<file path="config.mk">
export PLATFORM = asap7
export DESIGN_NAME = s2p_frame_rx
export DESIGN_NICKNAME = d
export VERILOG_FILES = /design/src/rtl/s2p_frame_rx_pkg.sv /design/src/rtl/s2p_byte_fifo.sv /design/src/rtl/s2p_frame_rx.sv
export SDC_FILE = /design/constraint.sdc
export NUM_CORES = 1
export LEC_CHECK = 0
export ABC_CLOCK_PERIOD_IN_PS = 550
export BUFFER_PORTS_ARGS = -buffer_cell BUFx3_ASAP7_75t_R
export CORE_MARGIN = 1
export CORE_UTILIZATION = 45
export CORNER = WC
export DETAILED_ROUTE_END_ITERATION = 16
export SKIP_LAST_GASP = 1
export SLEW_MARGIN = 20
export SYNTH_ARGS = -nofsm -noshare
export SYNTH_HDL_FRONTEND = slang
export SYNTH_SLANG_ARGS = --single-unit
</file>
<file path="constraint.sdc">
# times in ps, capacitances in fF
create_clock -name clk -period 550 [get_ports clk]
set_clock_uncertainty 10 [all_clocks]
set_input_delay 27.5 -clock clk [delete_from_list [all_inputs] [get_ports clk]]
set_output_delay 27.5 -clock clk [all_outputs]
set_load 0.5 [all_outputs]
</file>
<file path="src/rtl/s2p_frame_rx_pkg.sv">
// Shared types and constants for the serial-to-parallel frame receiver.
package s2p_frame_rx_pkg;

   localparam int unsigned BYTE_W = 8;

   typedef enum logic [1:0] {
      IDLE    = 2'd0,
      SHIFT   = 2'd1,
      DISCARD = 2'd2
   } state_e;

   typedef struct packed {
      logic              last;
      logic [BYTE_W-1:0] data;
   } fifo_entry_t;

endpackage

</file>
<file path="src/rtl/s2p_byte_fifo.sv">
// Synchronous byte FIFO; a push while full succeeds only if a pop happens in the same cycle.
module s2p_byte_fifo
   import s2p_frame_rx_pkg::*;
#(
   parameter int unsigned DEPTH = 4
) (
   input  logic        clk,
   input  logic        reset,
   input  logic        push,
   input  fifo_entry_t push_entry,
   input  logic        pop,
   output fifo_entry_t head,
   output logic        full,
   output logic        empty
);

   localparam int unsigned PTR_W = $clog2(DEPTH) + 1;

   fifo_entry_t      mem_q [DEPTH];
   logic [PTR_W-1:0] wr_ptr_q, wr_ptr_d;
   logic [PTR_W-1:0] rd_ptr_q, rd_ptr_d;
   logic             wr_en;
   logic             rd_en;

   // Status flags from the extra pointer wrap bit.
   assign empty = (wr_ptr_q == rd_ptr_q);
   assign full  = (wr_ptr_q[PTR_W-1] != rd_ptr_q[PTR_W-1]) &&
                  (wr_ptr_q[PTR_W-2:0] == rd_ptr_q[PTR_W-2:0]);

   // Head is forced to zero while empty so outputs read 0 after reset.
   assign head = empty ? '0 : mem_q[rd_ptr_q[PTR_W-2:0]];

   // Write/read enables and pointer next state.
   always_comb begin
      wr_en    = push && (!full || pop);
      rd_en    = pop && !empty;
      wr_ptr_d = wr_ptr_q;
      rd_ptr_d = rd_ptr_q;
      if (wr_en) wr_ptr_d = wr_ptr_q + PTR_W'(1);
      if (rd_en) rd_ptr_d = rd_ptr_q + PTR_W'(1);
   end

   // Pointer registers.
   always_ff @(posedge clk) begin
      if (reset) begin
         wr_ptr_q <= '0;
         rd_ptr_q <= '0;
      end else begin
         wr_ptr_q <= wr_ptr_d;
         rd_ptr_q <= rd_ptr_d;
      end
   end

   // Storage array; contents are don't-care until written.
   always_ff @(posedge clk) begin
      if (wr_en) mem_q[wr_ptr_q[PTR_W-2:0]] <= push_entry;
   end

endmodule

</file>
<file path="src/rtl/s2p_frame_rx.sv">
// Frame receive controller: assembles MSB-first bytes inside a frame window and queues them.
module s2p_frame_rx
   import s2p_frame_rx_pkg::*;
#(
   parameter int unsigned DEPTH     = 4,
   parameter int unsigned MAX_BYTES = 16
) (
   input  logic              clk,
   input  logic              reset,
   input  logic              frame,
   input  logic              bit_valid,
   input  logic              bit_data,
   output logic [BYTE_W-1:0] m_data,
   output logic              m_last,
   output logic              m_valid,
   input  logic              m_ready,
   output logic              err_partial,
   output logic              err_overflow,
   output logic              err_long,
   output logic              busy
);

   localparam int unsigned CNT_W = $clog2(MAX_BYTES + 1);

   // The shift register keeps the first seven bits; the eighth goes straight to pending.
   state_e              state_q, state_d;
   logic [BYTE_W-2:0]   shift_q, shift_d;
   logic [2:0]          bitcnt_q, bitcnt_d;
   logic [CNT_W-1:0]    bytecnt_q, bytecnt_d;
   logic [BYTE_W-1:0]   pend_q, pend_d;
   logic                pend_vld_q, pend_vld_d;
   logic                frame_prev_q;
   logic                err_partial_q, err_partial_d;
   logic                err_overflow_q, err_overflow_d;
   logic                err_long_q, err_long_d;
   logic                busy_q, busy_d;

   logic                push;
   fifo_entry_t         push_entry;
   fifo_entry_t         head;
   logic                fifo_full;
   logic                fifo_empty;
   logic                at_max;

   assign at_max = (bytecnt_q == CNT_W'(MAX_BYTES));

   // Next-state, byte assembly and push decisions.
   always_comb begin
      state_d         = state_q;
      shift_d         = shift_q;
      bitcnt_d        = bitcnt_q;
      bytecnt_d       = bytecnt_q;
      pend_d          = pend_q;
      pend_vld_d      = pend_vld_q;
      push            = 1'b0;
      push_entry.last = 1'b0;
      push_entry.data = pend_q;
      err_partial_d   = 1'b0;
      err_long_d      = 1'b0;

      unique case (state_q)
         IDLE: begin
            if (frame) begin
               if (frame_prev_q) begin
                  // Frame was already high coming out of reset: wait for it to drop.
                  state_d = DISCARD;
               end else begin
                  state_d = SHIFT;
                  if (bit_valid) begin
                     shift_d  = {{(BYTE_W-2){1'b0}}, bit_data};
                     bitcnt_d = 3'd1;
                  end else begin
                     bitcnt_d = 3'd0;
                  end
               end
            end
         end

         SHIFT: begin
            if (!frame) begin
               push            = pend_vld_q;
               push_entry.last = 1'b1;
               err_partial_d   = (bitcnt_q != 3'd0);
               shift_d         = '0;
               bitcnt_d        = '0;
               bytecnt_d       = '0;
               pend_vld_d      = 1'b0;
               state_d         = IDLE;
            end else if (bit_valid) begin
               shift_d  = {shift_q[BYTE_W-3:0], bit_data};
               bitcnt_d = bitcnt_q + 3'd1;
               // At the byte limit the pending byte is held, since it can only be last.
               if (pend_vld_q && (bitcnt_q == 3'd0) && !at_max) begin
                  push       = 1'b1;
                  pend_vld_d = 1'b0;
               end
               if (bitcnt_q == 3'd7) begin
                  if (at_max) begin
                     push            = pend_vld_q;
                     push_entry.last = 1'b1;
                     err_long_d      = 1'b1;
                     shift_d         = '0;
                     bitcnt_d        = '0;
                     bytecnt_d       = '0;
                     pend_vld_d      = 1'b0;
                     state_d         = DISCARD;
                  end else begin
                     pend_d     = {shift_q, bit_data};
                     pend_vld_d = 1'b1;
                     bytecnt_d  = bytecnt_q + CNT_W'(1);
                  end
               end
            end
         end

         DISCARD: begin
            if (!frame) state_d = IDLE;
         end

         default: state_d = IDLE;
      endcase

      // When full, m_valid is high, so a pop happens exactly when m_ready is high.
      err_overflow_d = push && fifo_full && !m_ready;
      busy_d         = (state_d != IDLE) || pend_vld_d;
   end

   // State and datapath registers.
   always_ff @(posedge clk) begin
      if (reset) begin
         state_q        <= IDLE;
         shift_q        <= '0;
         bitcnt_q       <= '0;
         bytecnt_q      <= '0;
         pend_q         <= '0;
         pend_vld_q     <= 1'b0;
         frame_prev_q   <= 1'b1;
         err_partial_q  <= 1'b0;
         err_overflow_q <= 1'b0;
         err_long_q     <= 1'b0;
         busy_q         <= 1'b0;
      end else begin
         state_q        <= state_d;
         shift_q        <= shift_d;
         bitcnt_q       <= bitcnt_d;
         bytecnt_q      <= bytecnt_d;
         pend_q         <= pend_d;
         pend_vld_q     <= pend_vld_d;
         frame_prev_q   <= frame;
         err_partial_q  <= err_partial_d;
         err_overflow_q <= err_overflow_d;
         err_long_q     <= err_long_d;
         busy_q         <= busy_d;
      end
   end

   s2p_byte_fifo #(.DEPTH(DEPTH)) u_fifo (
      .clk        (clk),
      .reset      (reset),
      .push       (push),
      .push_entry (push_entry),
      .pop        (m_ready),
      .head       (head),
      .full       (fifo_full),
      .empty      (fifo_empty)
   );

   assign m_valid      = !fifo_empty;
   assign m_data       = head.data;
   assign m_last       = head.last;
   assign err_partial  = err_partial_q;
   assign err_overflow = err_overflow_q;
   assign err_long     = err_long_q;
   assign busy         = busy_q;

endmodule
</file>
# Word level (Yosys, flattened, before mapping)
# Memories as Yosys holds them, arrays and structs flattened. A register that Yosys moved wholly into a read port is not among the register bits.
# Index checks and enable logic that the tools add are counted.
[classes] addsub=4 eq_ne=13 n_mux=50 bitwise=3 n_reduce_logical=24
[ops] cell="7-bit 2-to-1 mux" n=7
[ops] cell="1-bit 2-to-1 mux" n=20
[ops] cell="5-bit 2-to-1 mux" n=4
[ops] cell="2-bit 2-to-1 mux" n=9
[ops] cell="3-bit 2-to-1 mux" n=6
[ops] cell="7-bit case mux with 2 select lines" n=1
[ops] cell="5-bit AND reduction" n=2
[ops] cell="3-bit by 1-bit adder with 3-bit output (second input constant)" n=3
[ops] cell="9-bit 2-to-1 mux" n=1
[ops] cell="1-bit logical AND" n=7
[ops] cell="2-bit != test (second input constant)" n=3
[ops] cell="2-bit case mux with 3 select lines" n=1
[ops] cell="3-bit case mux with 2 select lines" n=1
[ops] cell="3-bit OR reduction" n=2
[ops] cell="5-bit by 1-bit adder with 5-bit output (second input constant)" n=1
[ops] cell="5-bit == test (second input constant)" n=1
[ops] cell="1-bit logical NOT" n=4
[ops] cell="2-bit by 1-bit != test with 1-bit output (second input constant)" n=2
[ops] cell="4-bit AND reduction" n=1
[ops] cell="2-bit nonzero test" n=2
[ops] cell="3-bit == test" n=1
[ops] cell="3-bit == test (second input constant)" n=1
[ops] cell="3-bit logical NOT" n=1
[ops] cell="3-bit != test (second input constant)" n=1
[ops] cell="9 further kinds" n=12
[word_totals] register_bits=37 mem_bits_rw=36 in_bits=6 output_inout_bits=14 wordCells=108 n_memories=1
[memory_table] memory="u_fifo.mem_q" depth=4 word_bits=9 read_ports=1 rd_ports_with_merged_regs=1 write_ports=1 line_no="s2p_byte_fifo.sv:19" rtl="fifo_entry_t mem_q [DEPTH];"

# Longest topological paths before layout
# Gate-level depths: netlist of run 1.
[logic_depth] ltp_word=12 depth_mapped=8 mapped_depth_nobuf=5

# Cells and area by module
# A second synthesis of run 1 with hierarchy kept.
[unflattened] hier_cells=434 area_unflattened_um2=53.975
[by_module_without_submodules] mod="s2p_byte_fifo" instances=1 cells_each=258 area_each_um2=31.172 seq_area_each_um2=12.830
[by_module_without_submodules] mod="s2p_frame_rx" instances=1 cells_each=176 area_each_um2=22.803 seq_area_each_um2=9.040

# Worst setup path before layout of run 1
# No wires, ideal clock.
[synth_timing] path_kind="reg2reg" start="register bytecnt_q[0]" end="register u_fifo.wr_ptr_q[0]" setup_ps=29.2 t_arrival_ps=379.1 required_time_ps=510.8 slack_ps=131.8 path_stages_with_launch=8 n_path_buf=2 synth_period_minus_slack_ps=418.2 cell_sequence="DFFHQNx1 AND4x2 AO31x2 OA211x2 BUFx12f BUFx12f AO21x1 AND3x2"
[synth_between] elab_chain_len=10
[synth_lines] element="from (decl)" line_no="s2p_frame_rx.sv:29" rtl="logic [CNT_W-1:0] bytecnt_q, bytecnt_d;"
[synth_lines] element="from (signal assigned)" line_no="s2p_frame_rx.sv:146" rtl="bytecnt_q <= bytecnt_d;"
[synth_lines] element="5-bit == test *" line_no="s2p_frame_rx.sv:45" rtl="assign at_max = (bytecnt_q == CNT_W'(MAX_BYTES));"
[synth_lines] element="1-bit logical NOT" line_no="s2p_frame_rx.sv:93" rtl="if (pend_vld_q && (bitcnt_q == 3'd0) && !at_max) begin"
[synth_lines] element="1-bit logical AND" line_no="s2p_frame_rx.sv:93"
[synth_lines] element="1-bit 2-to-1 mux" line_no="s2p_frame_rx.sv:93"
[synth_lines] element="1-bit 2-to-1 mux" line_no="s2p_frame_rx.sv:98" rtl="if (at_max) begin"
[synth_lines] element="1-bit 2-to-1 mux *" line_no="s2p_frame_rx.sv:97" rtl="if (bitcnt_q == 3'd7) begin"
[synth_lines] element="1-bit 2-to-1 mux *" line_no="s2p_frame_rx.sv:89" rtl="end else if (bit_valid) begin"
[synth_lines] element="1-bit 2-to-1 mux *" line_no="s2p_frame_rx.sv:80" rtl="if (!frame) begin"
[synth_lines] element="1-bit 2-to-1 mux *" line_no="s2p_frame_rx.sv:61" rtl="unique case (state_q)"
[synth_lines] element="1-bit logical AND *" line_no="s2p_byte_fifo.sv:35" rtl="wr_en = push && (!full || pop);"
[synth_lines] element="to (signal assigned)" line_no="s2p_byte_fifo.sv:49" rtl="wr_ptr_q <= wr_ptr_d;"
[synth_lines] element="to (decl)" line_no="s2p_byte_fifo.sv:20" rtl="logic [PTR_W-1:0] wr_ptr_q, wr_ptr_d;"
# Every way passes the cells marked *; elsewhere a longest branch is shown, timed or not.
# A chain may end at the register's enable or synchronous reset.

==> results.cfg, run 1 <==
[run_status]
outcome = complete, no violations

[worst_setup_path]
start_kind = flip-flop
crit_required_ps = 513
worst_path_max_delay_cell = DFFHQNx2_ASAP7_75t_R
cp-end-kind = primary output
crit_fanout = 36
cells_on_worst_reg2reg_path = 6
critical_path_class = flip-flop to primary output
path_cells = NAND2x1, OA211x2, OA21x2, BUFx3
cpPeakStageDelay_ps = 187
cp.arrival_ps = 439

[power]
p_leak_nw = 764.8
power.ir.vdd_worst_mv = 2.077
pwr_density_cell_nw_per_um2 = 3733

[global_routing]
track_usage_pct = 6.267
grt_overflow_total = 0
grt_max_degree = 37
grt_pass1_wl_um = 1389
first_global_vias = 3094

[die]
io_pins = 20
die_w_um = 13.01
std_cell_rows = 40
die_y_um = 13.01
start_util_pct = 46.11
dieArea_um2 = 169.3
core_area_um2 = 118.4

[sta]
layout_worst_path_cycle_share_pct = 86.70
final_hold_violations = 0
setup_viol_count_final = 0
finalCriticalPeriod_ps = 476.8
max-slew-margin-rel_pct = 26.62
final-max-slew-violation-count = 0
rsz0062_at_grt = no
worst_slew_pin_slew_ps = 234.8
layout_setup_ws_ps = 73.17
max_freq_mhz = 2097
setup-tns-final_ps = 0

[layout]
layout-drive-gt1-share_pct = 31.04
design.final.nets = 425
insertedDiodeCount = 0
final_util_pct = 48.62
syn2layout_area_growth_pct = 5.448

[clock_tree]
clk_transition_reported_paths_ps = 34
cts_inserted_buffers = 9
clk-insertion-delay-late_ps = 90
cts.sinks = 75
cts.htree.levels = 3
max-clock-path-buffers = 2
post_cts.resized_instances = 0
root_buffer = BUFx4_ASAP7_75t_R
tritoncts = done

[logic_synthesis]
top_area_cell_type_share_of_the_netlist_area_pct = 40.06
netlist.top_cell.by_area = DFFHQNx1_ASAP7_75t_R
postSynth.asyncResetShare_pct = 0
mean_instance_size_in_the_synthesized_netlist_um2 = 0.1322
synthesis.area_um2 = 54.59
postSynthCellCount = 413
ys_seq_elements = 75
synth.yosys.seq_area_share_pct = 40.06
ys.flop_type = DFFHQNx1_ASAP7_75t_R
postSynthNetCount = 419
yosys_warnings = 1
synth_cell_type_count = 35
most_area_consuming_cells_after_synthesis = DFFHQNx1_ASAP7_75t_R (40%), AOI21x1_ASAP7_75t_R (9.6%), AND3x1_ASAP7_75t_R (7.1%), OA211x2_ASAP7_75t_R (7.1%), NAND2x1_ASAP7_75t_R (5.6%)

[place]
placement.setup.worst_slack_ps = 81.76
gp_routability_congestion = 0.5034
hpwl_um = 613.9
port-buffer-count = 19

[detailed_routing]
via_per_inst = 6.582
detail_route.first_pass.iterations = 3
drc = 0
routedWlPerCell_um = 1.633
detail-route-antenna-nets = 0
finalWirelength_um = 820
drt_first_iter_violations = 49
routed-via-count = 3304

[job]
max_cap_violations = 0

[min_path]
hold_path_depth = 3
hold_path.class = input port to flip-flop
[registers in the layout, summed over array words and instances, names as in the netlist, named ones only]
| name | count |
|---|---|
| u_fifo.mem_q | 36 |
| pend_q | 8 |
| shift_q | 7 |
| bytecnt_q | 5 |
| bitcnt_q | 3 |
| u_fifo.rd_ptr_q | 3 |
| u_fifo.wr_ptr_q | 3 |
| state_q | 2 |
| busy | 1 |
| err_long | 1 |
| err_overflow | 1 |
| err_partial | 1 |
| frame_prev_q | 1 |
| pend_vld_q | 1 |
[cells by family (layout without fill, tap and decap cells)]
family	Yosys count	after routing	synth area share (%)
buffers and inverters	82	91	10.18
DFF	75	75	40.06
AOI/OAI and AO/OA	119	119	25.32
xor gates and xnor gates	7	7	2.083
and+or+nand+nor	130	130	22.36
[synth_stat cells, types with 3 or more instances]
library cell,count
BUFx6f_ASAP7_75t_R,7
BUFx2_ASAP7_75t_R,24
OA211x2_ASAP7_75t_R,33
OA21x2_ASAP7_75t_R,15
AND2x2_ASAP7_75t_R,11
XNOR2x2_ASAP7_75t_R,3
AO21x1_ASAP7_75t_R,11
INVx1_ASAP7_75t_R,45
DFFHQNx1_ASAP7_75t_R,75
AND3x1_ASAP7_75t_R,44
OR3x1_ASAP7_75t_R,7
AOI21x1_ASAP7_75t_R,45
XOR2x2_ASAP7_75t_R,3
OAI21x1_ASAP7_75t_R,3
NAND2x2_ASAP7_75t_R,5
OAI22x1_ASAP7_75t_R,6
NAND2x1_ASAP7_75t_R,35
AND4x1_ASAP7_75t_R,6
NOR2x1_ASAP7_75t_R,7
OR4x1_ASAP7_75t_R,4
OR2x2_ASAP7_75t_R,4
[critical path, delay by kind of cell, from the launching register on]
kind / cells / cell delay [ps]
flip-flops: 1 / 187
buffers and inverters: 1 / 26
AND/OR/NAND/NOR: 1 / 27
AO/OA/AOI/OAI: 2 / 102
[repair_timing]
action / 4_1_cts / 5_1_grt
endpoints found under the hold margin: 13 / 0
setup buffers: 0 / 0
hold buffers: 8 / 0
[area by class of cell]
class | count | area [um^2]
Fill cell | 625 | 60.83
Multi-Input combinational cell | 256 | 27.16
Sequential cell | 75 | 21.88
Timing Repair Buffer | 30 | 2.537
Tap cell | 80 | 2.333
Inverter | 47 | 2.100
Clock buffer | 13 | 1.473
Clock inverter | 1 | 0.07290
[path summary, 6_finish.rpt]
check	from	end	slack (ps)
setup reg to reg	bitcnt_q[0]	u_fifo.mem_q[2][7]	77
hold / removal	frame	frame_prev_q	13
setup / recovery	flip-flop	m_data[4]	73
hold reg to reg	u_fifo.mem_q[2][1]	u_fifo.mem_q[2][1]	68
[power breakdown]
part | total (mW) | switching [mW] | internal, mW | leakage, nW
Sequential | 0.129 | 0.000906 | 0.127 | 220
Combinational | 0.00887 | 0.00471 | 0.00364 | 519
Clock | 0.0775 | 0.0402 | 0.0373 | 25.8
Total | 0.215 | 0.0458 | 0.168 | 765
[stage by stage]
stage | instances | hold slack (ps) | area, um^2 | power (mW)
final | 502 | 13.38 | 57.56 | 0.2149
after global placement | 480 | 61.84 | 55.42 | 0.1415
after detailed placement | 480 | 65.14 | 55.43 | 0.1416
after floorplan | 413 | 47.58 | 54.59 | 0.1403
after CTS | 502 | 9.570 | 57.56 | 0.2166
after global routing | 502 | 9.462 | 57.56 | 0.2212
[per-layer routing]
layer	track usage (%)	up-vias	routed length [um]	share of wire (%)
M2	15.18	1772	381	46
M4	1.460	18	43	5.2
M3	11.80	102	375	46
M1	-	1412	-	-
M7	0	-	0	0
M6	0	0	0	0
M5	2.323	0	19	2.3
[placed cells by master (no fill, tap or decap), types with 2 or more instances in the layout]
cell                  count
NAND2x1_ASAP7_75t_R      35
OR4x1_ASAP7_75t_R         4
OA21x2_ASAP7_75t_R       15
BUFx2_ASAP7_75t_R        10
OAI21x1_ASAP7_75t_R       3
XOR2x2_ASAP7_75t_R        3
OAI22x1_ASAP7_75t_R       6
OR2x2_ASAP7_75t_R         4
INVx1_ASAP7_75t_R        44
INVx2_ASAP7_75t_R         3
AO21x1_ASAP7_75t_R       11
AND4x1_ASAP7_75t_R        6
XNOR2x2_ASAP7_75t_R       3
BUFx3_ASAP7_75t_R        19
AOI211x1_ASAP7_75t_R      2
AND3x2_ASAP7_75t_R        2
NOR2x1_ASAP7_75t_R        7
BUFx4_ASAP7_75t_R         9
AND2x2_ASAP7_75t_R       11
DFFHQNx1_ASAP7_75t_R     74
AOI21x1_ASAP7_75t_R      45
OA211x2_ASAP7_75t_R      33
BUFx4f_ASAP7_75t_R        3
OR3x1_ASAP7_75t_R         7
AO21x2_ASAP7_75t_R        2
AND3x1_ASAP7_75t_R       44
NAND2x2_ASAP7_75t_R       5
Power figures use the tool's default switching activity.
==> inputs of run 2 (changes only) <==
HOLD_SLACK_MARGIN = 15.0   (was default)
==> run 2 against run 1 <==
Net effect: cell area rose by 0.25%; global-route usage barely moved; first-iteration DRC count did not move; sequential power barely moved; flip-flop and latch count did not move; maximum frequency barely moved; via count rose by 0.97%; die area did not move; sequential share of layout area fell by 0.096 points; highest routed layer unchanged.
==> results.cfg, run 2 (synthesis results as in run 1) <==
[sta]
setup_viol_count_final = 0
setup-tns-final_ps = 0
layout_setup_ws_ps = 72.98
layout_worst_path_cycle_share_pct = 86.73
finalCriticalPeriod_ps = 477.0
max_freq_mhz = 2096
max-slew-margin-rel_pct = 26.66
final_hold_violations = 0
final-max-slew-violation-count = 0
rsz0062_at_grt = no
worst_slew_pin_slew_ps = 234.7

[die]
dieArea_um2 = 169.3
io_pins = 20
die_w_um = 13.01
start_util_pct = 46.11
std_cell_rows = 40
die_y_um = 13.01
core_area_um2 = 118.4

[power]
cellInternalPower_mw = 0.1684
sw_frac_of_total_pct = 21.39
clock_power_share_pct = 36.1
power.ir.vdd_worst_mv = 2.079
pwr_density_cell_nw_per_um2 = 3730
power.net_switching_mw = 0.04604
comb_power_share_pct = 4.2
p_leak_nw = 766.7
sequentialPowerShare_pct = 59.7

[clock_tree]
cts.sinks = 75
tritoncts = done
post_cts.resized_instances = 0
max-clock-path-buffers = 2
root_buffer = BUFx4_ASAP7_75t_R
clk-insertion-delay-late_ps = 90
cts_inserted_buffers = 9
clk_transition_reported_paths_ps = 32
cts.htree.levels = 3

[place]
number_of_cells_after_detailed_placement = 480
hpwl_um = 613.9
placement.setup.worst_slack_ps = 81.76
gp_routability_congestion = 0.5034
port-buffer-count = 19

[min_path]
hold_path.class = input port to flip-flop
min_from = m_ready
hold_path_depth = 5

[worst_setup_path]
crit_required_ps = 513
cp-end-kind = primary output
r2r_start = bitcnt_q[0]
cpPeakStageDelay_ps = 187
critical_path.reg2reg.endpoint = u_fifo.mem_q[2][7]
critical_path_class = flip-flop to primary output
regToRegSetupSlack_ps = 76
path_cells = NAND2x1, OA211x2, OA21x2, BUFx3
cells_on_worst_reg2reg_path = 6
critical_path.top_delay_family = flip-flops
cp.buffers_inverters = 1
start_kind = flip-flop
crit_fanout = 36
cp.arrival_ps = 440
worst_path_max_delay_cell = DFFHQNx2_ASAP7_75t_R

[global_routing]
grt_overflow_total = 0
first_global_vias = 3102
grt_pass1_wl_um = 1395
grt_max_degree = 37
track_usage_pct = 6.284

[layout]
final_util_pct = 48.74
post_layout_instance_count_excluding_filler_cells = 504
seqCellArea_um2 = 21.88
layout.cells.most_common_list = DFFHQNx1_ASAP7_75t_R (74), AOI21x1_ASAP7_75t_R (45), INVx1_ASAP7_75t_R (44), AND3x1_ASAP7_75t_R (44), NAND2x1_ASAP7_75t_R (35)
multi_input_area_um2 = 27.16
design.final.nets = 427
largest_reg_flops = 36
nFillCells = 629
insertedDiodeCount = 0
mostFrequentLayoutCell = DFFHQNx1_ASAP7_75t_R
layout-drive-gt1-share_pct = 31.37
syn2layout_area_growth_pct = 5.715

[job]
max_cap_violations = 0

[detailed_routing]
routedWlPerCell_um = 1.625
finalWirelength_um = 819
detail-route-antenna-nets = 0
detail_route.first_pass.iterations = 3
drc = 0
drt_first_iter_violations = 49
routed-via-count = 3336
via_per_inst = 6.619

[run_status]
outcome = complete, no violations
==> run 2: final cells by class <==
class / count / share of cell area, %
timing repair buffer: 32 / 4.649
multi-input combinational: 256 / 47.07
clock buffer: 13 / 2.552
tap: 80 / 4.042
clock inverter: 1 / 0.1263
inverter: 47 / 3.638
sequential: 75 / 37.92
==> run 2: what timing repair did <==
action / CTS / global route
hold buffers: 10 / 0
endpoints found under the hold margin: 18 / 0
setup buffers: 0 / 0
==> run 2: routing by layer <==
layer | vias up | part of all wire (%) | global-route usage (%) | routed length (um)
M6 | 0 | 0 | 0 | 0
M1 | 1416 | - | - | -
M5 | 0 | 2.3 | 2.323 | 19
M2 | 1783 | 46 | 15.22 | 376
M3 | 119 | 46 | 11.84 | 376
M7 | - | 0 | 0 | 0
M4 | 18 | 5.7 | 1.460 | 47
==> run 2: worst max-delay path by stage <==
| stage | depth (start not counted) | start | slack, ps | endpoint |
|---|---|---|---|---|
| 3_5_place_dp | 6 | bitcnt_q[0] | 82 | u_fifo.mem_q[0][7] |
| 2_1_floorplan | 7 | bytecnt_q[0] | 132 | u_fifo.wr_ptr_q[0] |
| 3_3_place_gp | 6 | bitcnt_q[0] | 91 | u_fifo.mem_q[0][5] |
| 4_1_cts | 4 | flip-flop | 67 | m_data[5] |
| 5_1_grt | 4 | flip-flop | 51 | m_data[7] |
| 6_report | 4 | flip-flop | 73 | m_data[4] |
==> run 2: worst reg2reg max path: stages, from the launching register on <==
cell	delay, ps
DFFHQNx1_ASAP7_75t_R	132
AND3x1_ASAP7_75t_R	62
OA31x2_ASAP7_75t_R	46
OA211x2_ASAP7_75t_R	73
BUFx6f_ASAP7_75t_R	60
NAND2x2_ASAP7_75t_R	41
AOI21x1_ASAP7_75t_R	28
==> run 2: power by group through the flow <==
stage                     logic [mW]  registers, mW  clock network, mW
after global placement       0.00809          0.133                  0
after detailed placement     0.00814          0.133                  0
after CTS                    0.00911          0.128             0.0792
after floorplan              0.00718          0.133                  0
final                        0.00905          0.129             0.0777
after global routing         0.00962          0.128             0.0834
==> run 2: through the flow <==
step	total power [mW]	cell area [um^2]	hold slack, ps
after detailed placement	0.1416	55.43	65.14
after global routing	0.2214	57.71	19.39
after floorplan	0.1403	54.59	47.58
after CTS	0.2168	57.71	17.91
final	0.2153	57.71	21.00
after global placement	0.1415	55.42	61.84
